--- src/rtl/keypad_scanner.sv ---
// keypad_scanner: 4x4 matrix keypad scanner with synchronised rows and press/release debounce
module keypad_scanner #(
    parameter int SCAN_DIV     = 1000,
    parameter int DEBOUNCE_CNT = 16
) (
    input  logic       i_clk,
    input  logic       i_rst_n,
    input  logic [3:0] i_row,
    output logic [3:0] o_col,
    output logic [3:0] o_key_code,
    output logic       o_key_valid,
    output logic       o_key_pulse
);

    localparam int            DW       = $clog2(SCAN_DIV);
    localparam logic [DW-1:0] DIV_LAST = DW'(SCAN_DIV - 1);
    localparam logic [7:0]    DB_LAST  = 8'(DEBOUNCE_CNT);
    localparam logic          DB_ONE   = (DEBOUNCE_CNT == 1);

    typedef enum logic [1:0] {SCAN, DEBOUNCE, HELD, RELEASE} state_t;

    state_t        state_q, state_d;
    logic [3:0]    row_meta_q, row_s_q;
    logic [DW-1:0] div_cnt_q, div_cnt_d;
    logic [1:0]    col_idx_q, col_idx_d;
    logic [1:0]    cand_row_q, cand_row_d;
    logic [7:0]    db_cnt_q, db_cnt_d;
    logic [3:0]    col_q, col_d;
    logic [3:0]    key_code_q, key_code_d;
    logic          key_valid_q, key_valid_d;
    logic          key_pulse_q, key_pulse_d;

    logic          tick;
    logic          any_low;
    logic          cand_low;
    logic          db_hit;
    logic [7:0]    db_next;
    logic [1:0]    low_row;
    logic          accept;
    logic          released;

    // Two-flop synchroniser for the asynchronous, pulled-up rows
    always_ff @(posedge i_clk or negedge i_rst_n) begin
        if (!i_rst_n) begin
            row_meta_q <= 4'hF;
            row_s_q    <= 4'hF;
        end else begin
            row_meta_q <= i_row;
            row_s_q    <= row_meta_q;
        end
    end

    // Shared decision terms: dwell tick, lowest low row, candidate level, debounce count
    always_comb begin
        tick     = (div_cnt_q == DIV_LAST);
        any_low  = (row_s_q != 4'hF);
        low_row  = !row_s_q[0] ? 2'd0 : !row_s_q[1] ? 2'd1 : !row_s_q[2] ? 2'd2 : 2'd3;
        cand_low = !row_s_q[cand_row_q];
        db_next  = db_cnt_q + 8'd1;
        db_hit   = (db_next == DB_LAST);
    end

    // FSM state register
    always_ff @(posedge i_clk or negedge i_rst_n) begin
        if (!i_rst_n) state_q <= SCAN;
        else          state_q <= state_d;
    end

    // FSM next state: every decision is taken only on the dwell tick
    always_comb begin
        state_d = state_q;
        if (tick) begin
            case (state_q)
                SCAN:     state_d = !any_low ? SCAN : DB_ONE ? HELD : DEBOUNCE;
                DEBOUNCE: state_d = !cand_low ? SCAN : db_hit ? HELD : DEBOUNCE;
                HELD:     state_d = cand_low ? HELD : DB_ONE ? SCAN : RELEASE;
                RELEASE:  state_d = cand_low ? HELD : db_hit ? SCAN : RELEASE;
                default:  state_d = SCAN;
            endcase
        end
    end

    // FSM outputs and datapath: column advance, candidate latch, debounce count, key registers
    always_comb begin
        accept      = (state_d == HELD) && (state_q == SCAN || state_q == DEBOUNCE);
        released    = (state_d == SCAN) && (state_q == HELD || state_q == RELEASE);
        div_cnt_d   = tick ? '0 : div_cnt_q + 1'b1;
        col_idx_d   = (tick && state_d == SCAN) ? col_idx_q + 2'd1 : col_idx_q;
        col_d       = ~(4'b0001 << col_idx_d);
        cand_row_d  = (tick && state_q == SCAN && any_low) ? low_row : cand_row_q;
        db_cnt_d    = db_cnt_q;
        if (tick) begin
            if (state_q == SCAN && any_low)      db_cnt_d = 8'd1;
            if (state_q == DEBOUNCE && cand_low) db_cnt_d = db_next;
            if (state_q == HELD && !cand_low)    db_cnt_d = 8'd1;
            if (state_q == RELEASE && !cand_low) db_cnt_d = db_next;
        end
        key_code_d  = accept ? {cand_row_d, col_idx_q} : key_code_q;
        key_valid_d = accept ? 1'b1 : released ? 1'b0 : key_valid_q;
        key_pulse_d = accept;
    end

    // Datapath and output registers
    always_ff @(posedge i_clk or negedge i_rst_n) begin
        if (!i_rst_n) begin
            div_cnt_q   <= '0;
            col_idx_q   <= 2'd0;
            cand_row_q  <= 2'd0;
            db_cnt_q    <= 8'd0;
            col_q       <= 4'b1110;
            key_code_q  <= 4'h0;
            key_valid_q <= 1'b0;
            key_pulse_q <= 1'b0;
        end else begin
            div_cnt_q   <= div_cnt_d;
            col_idx_q   <= col_idx_d;
            cand_row_q  <= cand_row_d;
            db_cnt_q    <= db_cnt_d;
            col_q       <= col_d;
            key_code_q  <= key_code_d;
            key_valid_q <= key_valid_d;
            key_pulse_q <= key_pulse_d;
        end
    end

    assign o_col       = col_q;
    assign o_key_code  = key_code_q;
    assign o_key_valid = key_valid_q;
    assign o_key_pulse = key_pulse_q;

endmodule

--- config.mk ---
export PLATFORM = ihp-sg13g2
export DESIGN_NAME = keypad_scanner
export DESIGN_NICKNAME = d
export VERILOG_FILES = /design/src/rtl/keypad_scanner.sv
export SDC_FILE = /design/constraint.sdc
export NUM_CORES = 1
export LEC_CHECK = 0
export BUFFER_PORTS_ARGS = -buffer_cell sg13g2_buf_2
export CAP_MARGIN = 10
export CORE_UTILIZATION = 40
export CTS_CLUSTER_SIZE = 5
export DETAILED_ROUTE_END_ITERATION = 16
export HOLD_SLACK_MARGIN = 0.15
export MAX_ROUTING_LAYER = Metal4
export PLACE_DENSITY_LB_ADDON = 0.1
export SYNTH_ARGS = -nofsm -noshare
export SYNTH_HDL_FRONTEND = slang
export SYNTH_SLANG_ARGS = --single-unit
--- constraint.sdc ---
create_clock -name i_clk -period 2.8 [get_ports i_clk]
set_input_delay 0.56 -clock i_clk [delete_from_list [all_inputs] [get_ports i_clk]]
set_output_delay 0.56 -clock i_clk [all_outputs]
set_load 0.02 [all_outputs]
==> results.md, run 1 <==
* Run status: finished clean
* Synthesized area per cell at 19.64 um^2
* Postcts setup bufs at 0
* Hold_buf cts at 0
* Clock Latency Late Sink at 220 ps
* FF+latch count, synth at 42
* Yosys synthesis warning count at 1
* CP Cell Sequence: nand4_1 -> nor4_2 -> buf_1 -> buf_1 -> nand3_1 -> or3_1 -> a21oi_1
* HP Start: row_meta_q[1]
* GRT Util Overall at 6.234%
* Area grow syn2layout at 9.926%
* CP max stage cell: dfrbpq_1
* Post-CTS sizing at 0
* Maximum vdd drop at 0.001575 V
* Die area at 16300 um^2
* Pwr Density at 286.5 nW/um^2
* WHS at 195.6 ps
* CP max stage delay at 230 ps
* Fin Setup TNS at 0 ps
* Clock buffer depth at 2
* Worst hold path depth at 0
* Starting Density at 41.10%
* Type of the most critical hold path: reg -> reg
* H-tree levels at 3
* Fin area at 3778 um^2
* CTS clk-pin slew, worst paths at 40 ps
* Util after Layout at 45.18%
* Fmax at 0.6479 GHz
* Most frequent cells in the layout: dfrbpq_1 (42), inv_1 (24), nor2_1 (16), buf_2 (15), mux2_1 (13)
* Hold Path Sink: row_s_q[1]
* CP required at 2900 ps
* Well Taps at 0
* Initial antenna violation count at 0
* Core area at 8361 um^2
* Total global routing overflow at 0
* Crit Path Class: reg -> reg
* Reg2reg setup slack at 1260 ps
* Min Clock Period, post-route at 1544 ps
* Die Ht at 127.7 um
* Die W at 127.7 um
* Pre-CTS WS at 1270 ps
* Final Hold Fails at 0
* Vias per inst at 6.232
* RSZ-0062 raised after global routing: no
* Rows at 24
* Crit path DAT at 1640 ps
* Final GP Congestion at 0.5757
* Cells after synthesis at 175
* Static Leak at 0.2973 uW
* Root buf cell: buf_4
* Via count at 1315
* Syn Nets at 181
* Commonest non-fill, non-tap cell in the layout: dfrbpq_1
* Clock sink count at 42
* Critical R2R Launch: div_cnt_q[5]
* Residual DRC at 0
* DR pass1 iterations at 4
* Final setup vio count at 0
* Crit-path most repeated cell: buf_1
* CP startpoint kind: flop
* # port buffers at 15
* Tcrit/Tclk final at 55.13%
* # diodes at 0
* Routed wire length at 4743 um
* FF-to-FF path depth at 7
* Share of layout cells above drive strength 1 at 12.32%
* Rel. slew slack at 88.48%
* Worst-margin pin slew at 288.9 ps
* Num CTS Buffers at 9
* Largest net degree at the start of global routing at 9
* CTS tree: built
* Mapped Area at 3436 um^2
* Multi-input logic area at 1257 um^2
* Iteration-0 DRC Markers at 85
* Worst setup EP type: flop
* Routed Antenna Nets at 0
* Post-DP HPWL at 3560 um
* Nets at 213
* Clock Skews at 3.092 ps
* Synth unique cells at 26
* Final setup margin at 1256 ps
* Reg2reg end: db_cnt_q[3]
* Placement Cell Area at 3614 um^2
* Max-cap check violation count at 0
* Register Area at 2058 um^2
* Vias in the first global route at 1350
* WL per Instance at 22.48 um
* Fillers at 517
* Sequential element share of the synthesized area at 59.88%
* Maximum fanout along the worst path at 8
* Max-fanout violation count at 0
* First-pass GRT wire length at 8035 um
* Slew Viols, Final at 0
* I/O Pins at 16
-- layer usage --
| layer | track usage [%] | wire length [um] | share of wire [%] | vias up |
|---|---|---|---|---|
| Metal4 | 0 | 83 | 1.7 | 0 |
| Metal3 | 6.980 | 2063 | 43 | 25 |
| Metal5 | - | 0 | 0 | - |
| Metal2 | 11.48 | 2596 | 55 | 597 |
| Metal1 | - | - | - | 693 |
-- sequential cells by signal, summed over array words and instances (netlist names) --
signal and cells:
row_s_q 4, db_cnt_q 8, o_key_pulse 1, col_idx_q 2, state_q 2, o_key_code 4
cand_row_q 2, row_meta_q 4, o_col 4, o_key_valid 1, div_cnt_q 10
-- worst max path at each step --
stage / slack (ps) / startpoint / endpoint
6_report: 1260 / div_cnt_q[5] / db_cnt_q[3]
5_1_grt: 1060 / div_cnt_q[5] / db_cnt_q[3]
4_1_cts: 1240 / div_cnt_q[5] / db_cnt_q[3]
3_5_place_dp: 1270 / div_cnt_q[5] / db_cnt_q[3]
3_3_place_gp: 1330 / db_cnt_q[2] / o_key_code[2]
2_1_floorplan: 1550 / div_cnt_q[6] / o_col[2]
-- layout make-up --
| class | instances | share of cell area, % |
|---|---|---|
| Clock buffer | 9 | 3.458 |
| Clock inverter | 6 | 0.8646 |
| Inverter | 18 | 2.594 |
| Multi-Input combinational cell | 112 | 33.29 |
| Sequential cell | 42 | 54.47 |
| Timing Repair Buffer | 24 | 5.331 |
-- where the power goes --
part	internal [uW]	total, uW	switching [uW]
sequential	805	807	2.00
combinational	5.20	16.0	10.8
clock	124	259	135
-- worst max-delay path, delay by kind of cell, from the launching register on --
family | cells | cell delay [ps]
compound gates | 1 | 70
buf+inv | 2 | 350
flops | 1 | 230
simple gates | 4 | 760
-- stage by stage --
stage	std cells	total power, uW
6_report	211	1082
4_1_cts	211	1095
2_1_floorplan	175	821.0
5_1_grt	211	1121
3_3_place_gp	196	833.0
3_5_place_dp	196	833.2
-- logic make-up (layout without fill, tap and decap cells) --
| kind of cell | after synthesis | count (layout) | synth area share (%) |
|---|---|---|---|
| mux | 14 | 14 | 7.973 |
| simple gates | 66 | 66 | 17.16 |
| flops | 42 | 42 | 59.88 |
| compound gates | 17 | 17 | 5.117 |
| xor+xnor | 15 | 15 | 6.336 |
| buf+inv | 21 | 57 | 3.538 |
-- Yosys cell counts (all sizes together) --
library cell / n / share of area (%)
inv: 18 / 2.9
a22oi: 4 / 1.3
buf: 3 / 0.69
mux4: 1 / 1.1
o21ai: 6 / 1.6
nand2: 12 / 2.5
or4: 1 / 0.42
a21o: 4 / 1.5
nand4: 6 / 1.9
xor2: 8 / 3.4
and3: 1 / 0.37
dfrbpq: 42 / 60
nor2b: 2 / 0.53
xnor2: 7 / 3.0
nand2b: 3 / 0.79
or3: 1 / 0.37
nor3: 9 / 2.4
nor2: 17 / 3.7
nor4: 3 / 1.3
nand3: 7 / 1.8
and2: 4 / 1.1
mux2: 13 / 6.9
a21oi: 3 / 0.79
No activity file was read; power rests on OpenSTA's default activity.
==> run 2: changes to the inputs <==
==> constraint.sdc (replaced) <==
create_clock -name i_clk -period 1.5 [get_ports i_clk]
set_input_delay 0.3 -clock i_clk [delete_from_list [all_inputs] [get_ports i_clk]]
set_output_delay 0.3 -clock i_clk [all_outputs]
set_load 0.02 [all_outputs]
==> results.md, run 2 (synthesis results as in run 1) <==
* Clock sink count at 42
* Most frequent cells in the layout: dfrbpq_1 (42), inv_1 (24), buf_2 (18), nor2_1 (16), buf_1 (15)
* # port buffers at 15
* Crit path DAT at 1470 ps
* Register Area at 2058 um^2
* Iteration-0 DRC Markers at 97
* Well Taps at 0
* Core area at 8361 um^2
* Static Leak at 0.2928 uW
* WL per Instance at 22.27 um
* Commonest non-fill, non-tap cell in the layout: dfrbpq_1
* Top Registers: div_cnt_q (10), db_cnt_q (8)
* Final setup margin at 134.1 ps
* Largest net degree at the start of global routing at 9
* Die W at 127.7 um
* Total global routing overflow at 0
* Vias in the first global route at 1393
* Vias per inst at 5.910
* Metal3 wire length at 2008 um
* First-pass GRT wire length at 8215 um
* Share of layout cells above drive strength 1 at 13.90%
* Final Hold Fails at 0
* Die Ht at 127.7 um
* CP startpoint kind: flop
* CP startpoint: div_cnt_q[6]
* # diodes at 0
* Tcrit/Tclk final at 91.06%
* Routed Antenna Nets at 0
* Max-fanout violation count at 0
* Clock buffer depth at 2
* Fin area at 3906 um^2
* Power, Total at 2024 uW
* CTS tree: built
* Rows at 24
* Maximum vdd drop at 0.002232 V
* Crit Path Class: reg -> reg
* Final setup vio count at 0
* Routed wire length at 4966 um
* Residual DRC at 0
* I/O Pins at 16
* Worst-margin pin slew at 284.7 ps
* RSZ-0062 raised after global routing: no
* CP max stage delay at 220 ps
* Placement Cell Area at 3669 um^2
* Starting Density at 41.10%
* Run status: finished clean
* CP required at 1600 ps
* HP Start: i_row[1]
* Rel. slew slack at 88.65%
* Fillers at 504
* Maximum fanout along the worst path at 6
* GRT Util Overall at 6.474%
* Min Clock Period, post-route at 1366 ps
* Root buf cell: buf_4
* Number of flip-flops under the largest register name at 10
* Pre-CTS WS at 43.23 ps
* Clock Skews at 2.620 ps
* Post-DP HPWL at 3683 um
* Util after Layout at 46.72%
* Fmax at 0.7321 GHz
* Metal2 WL at 2897 um
* CP Cell Sequence: nand4_1 -> nor4_2 -> buf_2 -> buf_1 -> nand3_1 -> or3_1 -> a21oi_1
* Die area at 16300 um^2
* Multi-input logic area at 1266 um^2
* Critical R2R Launch: div_cnt_q[6]
* Nets at 225
* H-tree levels at 3
* Max-cap check violation count at 0
* Via count at 1318
* Initial antenna violation count at 0
* Type of the most critical hold path: in -> reg
* Clock Latency Late Sink at 230 ps
* Largest register by flop count: div_cnt_q
* Metal4 WL post-DR at 60 um
* Slew Viols, Final at 0
* Fin Setup TNS at 0 ps
* Final GP Congestion at 0.5805
* CTS clk-pin slew, worst paths at 40 ps
* DR pass1 iterations at 4
* CP max stage cell: dfrbpq_1
* Pwr Density at 518.2 nW/um^2
* Num CTS Buffers at 9
* Worst setup EP type: flop
* Area grow syn2layout at 13.67%
==> run 2: what timing repair did <==
item                                    CTS  global route
resized for setup                         0             2
endpoints found under the setup margin    0            11
setup buffers                             0             2
hold buffers                              0             3
hold endpoints to repair                  0             3
==> run 2: cell type report <==
cell class | instances | share of cell area, %
repair buffers | 36 | 8.221
multi-input cells | 112 | 32.42
clock buffers | 9 | 3.344
clock inverters | 6 | 0.8360
flip-flops and latches | 42 | 52.67
inverters | 18 | 2.508
==> run 2: report_power, final <==
| part | switching, uW | internal, uW | total (uW) |
|---|---|---|---|
| clock | 249 | 232 | 481 |
| sequential | 3.81 | 1500 | 1510 |
| combinational | 21.6 | 14.9 | 36.5 |
==> run 2: worst paths after layout <==
| kind | endpoint | slack, ps | depth (start not counted) |
|---|---|---|---|
| worst min register to register | row_s_q[3] | 200 | 0 |
| min in group asynchronous | div_cnt_q[0] | 250 | 1 |
| worst max register to register | db_cnt_q[3] | 130 | 7 |
| max in group asynchronous | db_cnt_q[3] | 830 | 3 |
| worst min-delay path | row_meta_q[1] | 180 | 2 |
| worst max-delay path | db_cnt_q[3] | 130 | 7 |
==> run 2: routing by layer <==
| layer | vias to the layer above | track usage [%] | share of wire, % |
|---|---|---|---|
| Metal4 | 0 | 0 | 1.2 |
| Metal5 | - | - | 0 |
| Metal1 | 721 | - | - |
| Metal2 | 583 | 12.75 | 58 |
| Metal3 | 14 | 6.624 | 40 |
==> run 2: worst max-delay path: cells and delay by family (launching register included) <==
kind / cells / cell delay [ps]
and+or+nand+nor: 4 / 680
AOI/OAI and AO/OA: 1 / 70
DFF: 1 / 220
buffers and inverters: 2 / 260
==> run 2: stage by stage <==
stage	hold slack (ps)	cells
final	183.7	223
after global routing	155.9	223
after CTS	158.0	218
after detailed placement	184.2	203
after global placement	184.4	203
after floorplan	183.6	175
==> run 3: changes to the inputs <==
--- a/config.mk
+++ b/config.mk
@@ -8,6 +8,7 @@
 export BUFFER_PORTS_ARGS = -buffer_cell sg13g2_buf_2
 export CAP_MARGIN = 10
 export CORE_UTILIZATION = 40
+export CTS_BUF_LIST = sg13g2_buf_8 sg13g2_buf_16
 export CTS_CLUSTER_SIZE = 5
 export DETAILED_ROUTE_END_ITERATION = 16
 export HOLD_SLACK_MARGIN = 0.15
==> constraint.sdc (replaced) <==
create_clock -name i_clk -period 1.5 [get_ports i_clk]
set_input_delay 0.3 -clock i_clk [delete_from_list [all_inputs] [get_ports i_clk]]
set_output_delay 0.3 -clock i_clk [all_outputs]
set_load 0.005 [all_outputs]
==> results.md, run 3 (synthesis results as in run 1) <==
* Finished Layout Cells at 220
* Die area at 16300 um^2
* Fmax at 0.7235 GHz
* DR pass1 iterations at 4
* Area grow syn2layout at 14.57%
* Root buf cell: buf_8
* CP Cell Sequence: nand4_1 -> buf_1 -> or4_1 -> nor3_2 -> and2_1 -> mux2_1
* Min Clock Period, post-route at 1382 ps
* Static Leak at 0.2943 uW
* Routed Antenna Nets at 0
* Worst-margin pin slew at 285.3 ps
* Worst setup path endpoint: o_col[2]
* Largest register by flop count: div_cnt_q
* Via count at 1318
* Crit path DAT at 1430 ps
* CTS tree: built
* Final Hold Fails at 0
* Pre-CTS WS at 43.23 ps
* Fin area at 3937 um^2
* Fillers at 495
* # port buffers at 15
* Critical path depth at 6
* Initial antenna violation count at 0
* Iteration-0 DRC Markers at 107
* Die Ht at 127.7 um
* Number of flip-flops under the largest register name at 10
* Placed Instances at 203
* Max-cap check violation count at 0
* WL per Instance at 22.35 um
* Starting Density at 41.10%
* Max-fanout violation count at 0
* Clock sink count at 42
* Reg2reg end: o_col[2]
* Total global routing overflow at 0
* Nets at 222
* Placement Cell Area at 3669 um^2
* Clock buffer depth at 2
* Clock Skews at 1.681 ps
* CP startpoint kind: flop
* Slew Viols, Final at 0
* Final setup vio count at 0
* Run status: finished clean
* Vias in the first global route at 1394
* CP startpoint: div_cnt_q[6]
* Final setup margin at 117.8 ps
* Type of the most critical hold path: reg -> reg
* Top Registers: div_cnt_q (10), db_cnt_q (8)
* CP required at 1550 ps
* Critical R2R Launch: div_cnt_q[6]
* Reg2reg setup slack at 120 ps
* Pwr Density at 579.9 nW/um^2
* Tcrit/Tclk final at 92.15%
* Routed wire length at 4916 um
* Bufs and invs on worst path at 1
* WHS at 191.8 ps
* CP max stage cell: or4_1
* Residual DRC at 0
* I/O Pins at 16
* Commonest non-fill, non-tap cell in the layout: dfrbpq_1
* Crit path max-delay family: simple AND/OR/NAND/NOR gates
* Rel. slew slack at 88.62%
* Clock Latency Late Sink at 170 ps
* CP max stage delay at 230 ps
* Rows at 24
* Vias per inst at 5.991
* FF-to-FF path depth at 6
* Maximum fanout along the worst path at 5
* GRT Util Overall at 6.474%
* Maximum vdd drop at 0.002469 V
* Final GP Congestion at 0.5805
* Well Taps at 0
* Share of layout cells above drive strength 1 at 13.64%
* Post-DP HPWL at 3683 um
* Fin Setup TNS at 0 ps
* Die W at 127.7 um
* Largest net degree at the start of global routing at 9
* H-tree levels at 3
* Most frequent cells in the layout: dfrbpq_1 (42), inv_1 (24), buf_2 (18), nor2_1 (16), buf_1 (15)
* Core area at 8361 um^2
* Num CTS Buffers at 9
* CTS clk-pin slew, worst paths at 30 ps
* # diodes at 0
* Crit Path Class: reg -> reg
* First-pass GRT wire length at 8229 um
* Worst setup EP type: flop
==> run 3: worst min path at each step <==
| stage | depth (start not counted) | to | slack, ps | from |
|---|---|---|---|---|
| 2_1_floorplan | 0 | row_s_q[0] | 180 | row_meta_q[0] |
| 3_3_place_gp | 0 | row_s_q[0] | 180 | row_meta_q[0] |
| 3_5_place_dp | 0 | row_s_q[2] | 180 | row_meta_q[2] |
| 4_1_cts | 0 | row_s_q[3] | 190 | row_meta_q[3] |
| 5_1_grt | 0 | row_s_q[2] | 200 | row_meta_q[2] |
| 6_report | 0 | row_s_q[3] | 190 | row_meta_q[3] |
==> run 3: worst reg2reg max path: stages (launching register included) <==
cell and delay [ps]:
dfrbpq_1 220, nand4_1 180, buf_1 110, or4_1 230
nor3_2 140, and2_1 190, mux2_1 190
==> run 3: report_power, final <==
part / switching (uW) / total, uW / internal [uW]
logic: 20.9 / 31.6 / 10.7
registers: 3.82 / 1510 / 1510
clock network: 287 / 739 / 452
total: 312 / 2280 / 1970
==> run 3: layer usage <==
metal   track usage, %  wire [um]  part of all wire (%)  up-vias
Metal1               -          -                     -      717
Metal2           12.90       2844                    58      581
Metal3           6.512       2001                    41       20
Metal4               0         70                   1.4        0
Metal5               -          0                     0        -
==> run 3: through the flow <==
stage	total power, uW	utilization [%]
after CTS	2307	46.81
final	2283	47.09
after floorplan	1532	-
after detailed placement	1557	43.88
after global placement	1556	43.88
after global routing	2353	47.09
==> run 3: final cells by class <==
| class | instances | area, um^2 | area share, % |
|---|---|---|---|
| multi-input combinational | 112 | 1265 | 32.12 |
| sequential | 42 | 2058 | 52.26 |
| clock inverter | 6 | 32.66 | 0.8295 |
| inverter | 18 | 97.98 | 2.488 |
| timing repair buffer | 33 | 272.2 | 6.912 |
| clock buffer | 9 | 212.3 | 5.392 |
==> run 3: what timing repair did <==
action / 4_1_cts / 5_1_grt
gates resized for setup: 0 / 1
endpoints found under the hold margin: 0 / 0
setup buffers: 0 / 2
hold buffers: 0 / 0
setup endpoints to repair: 0 / 11
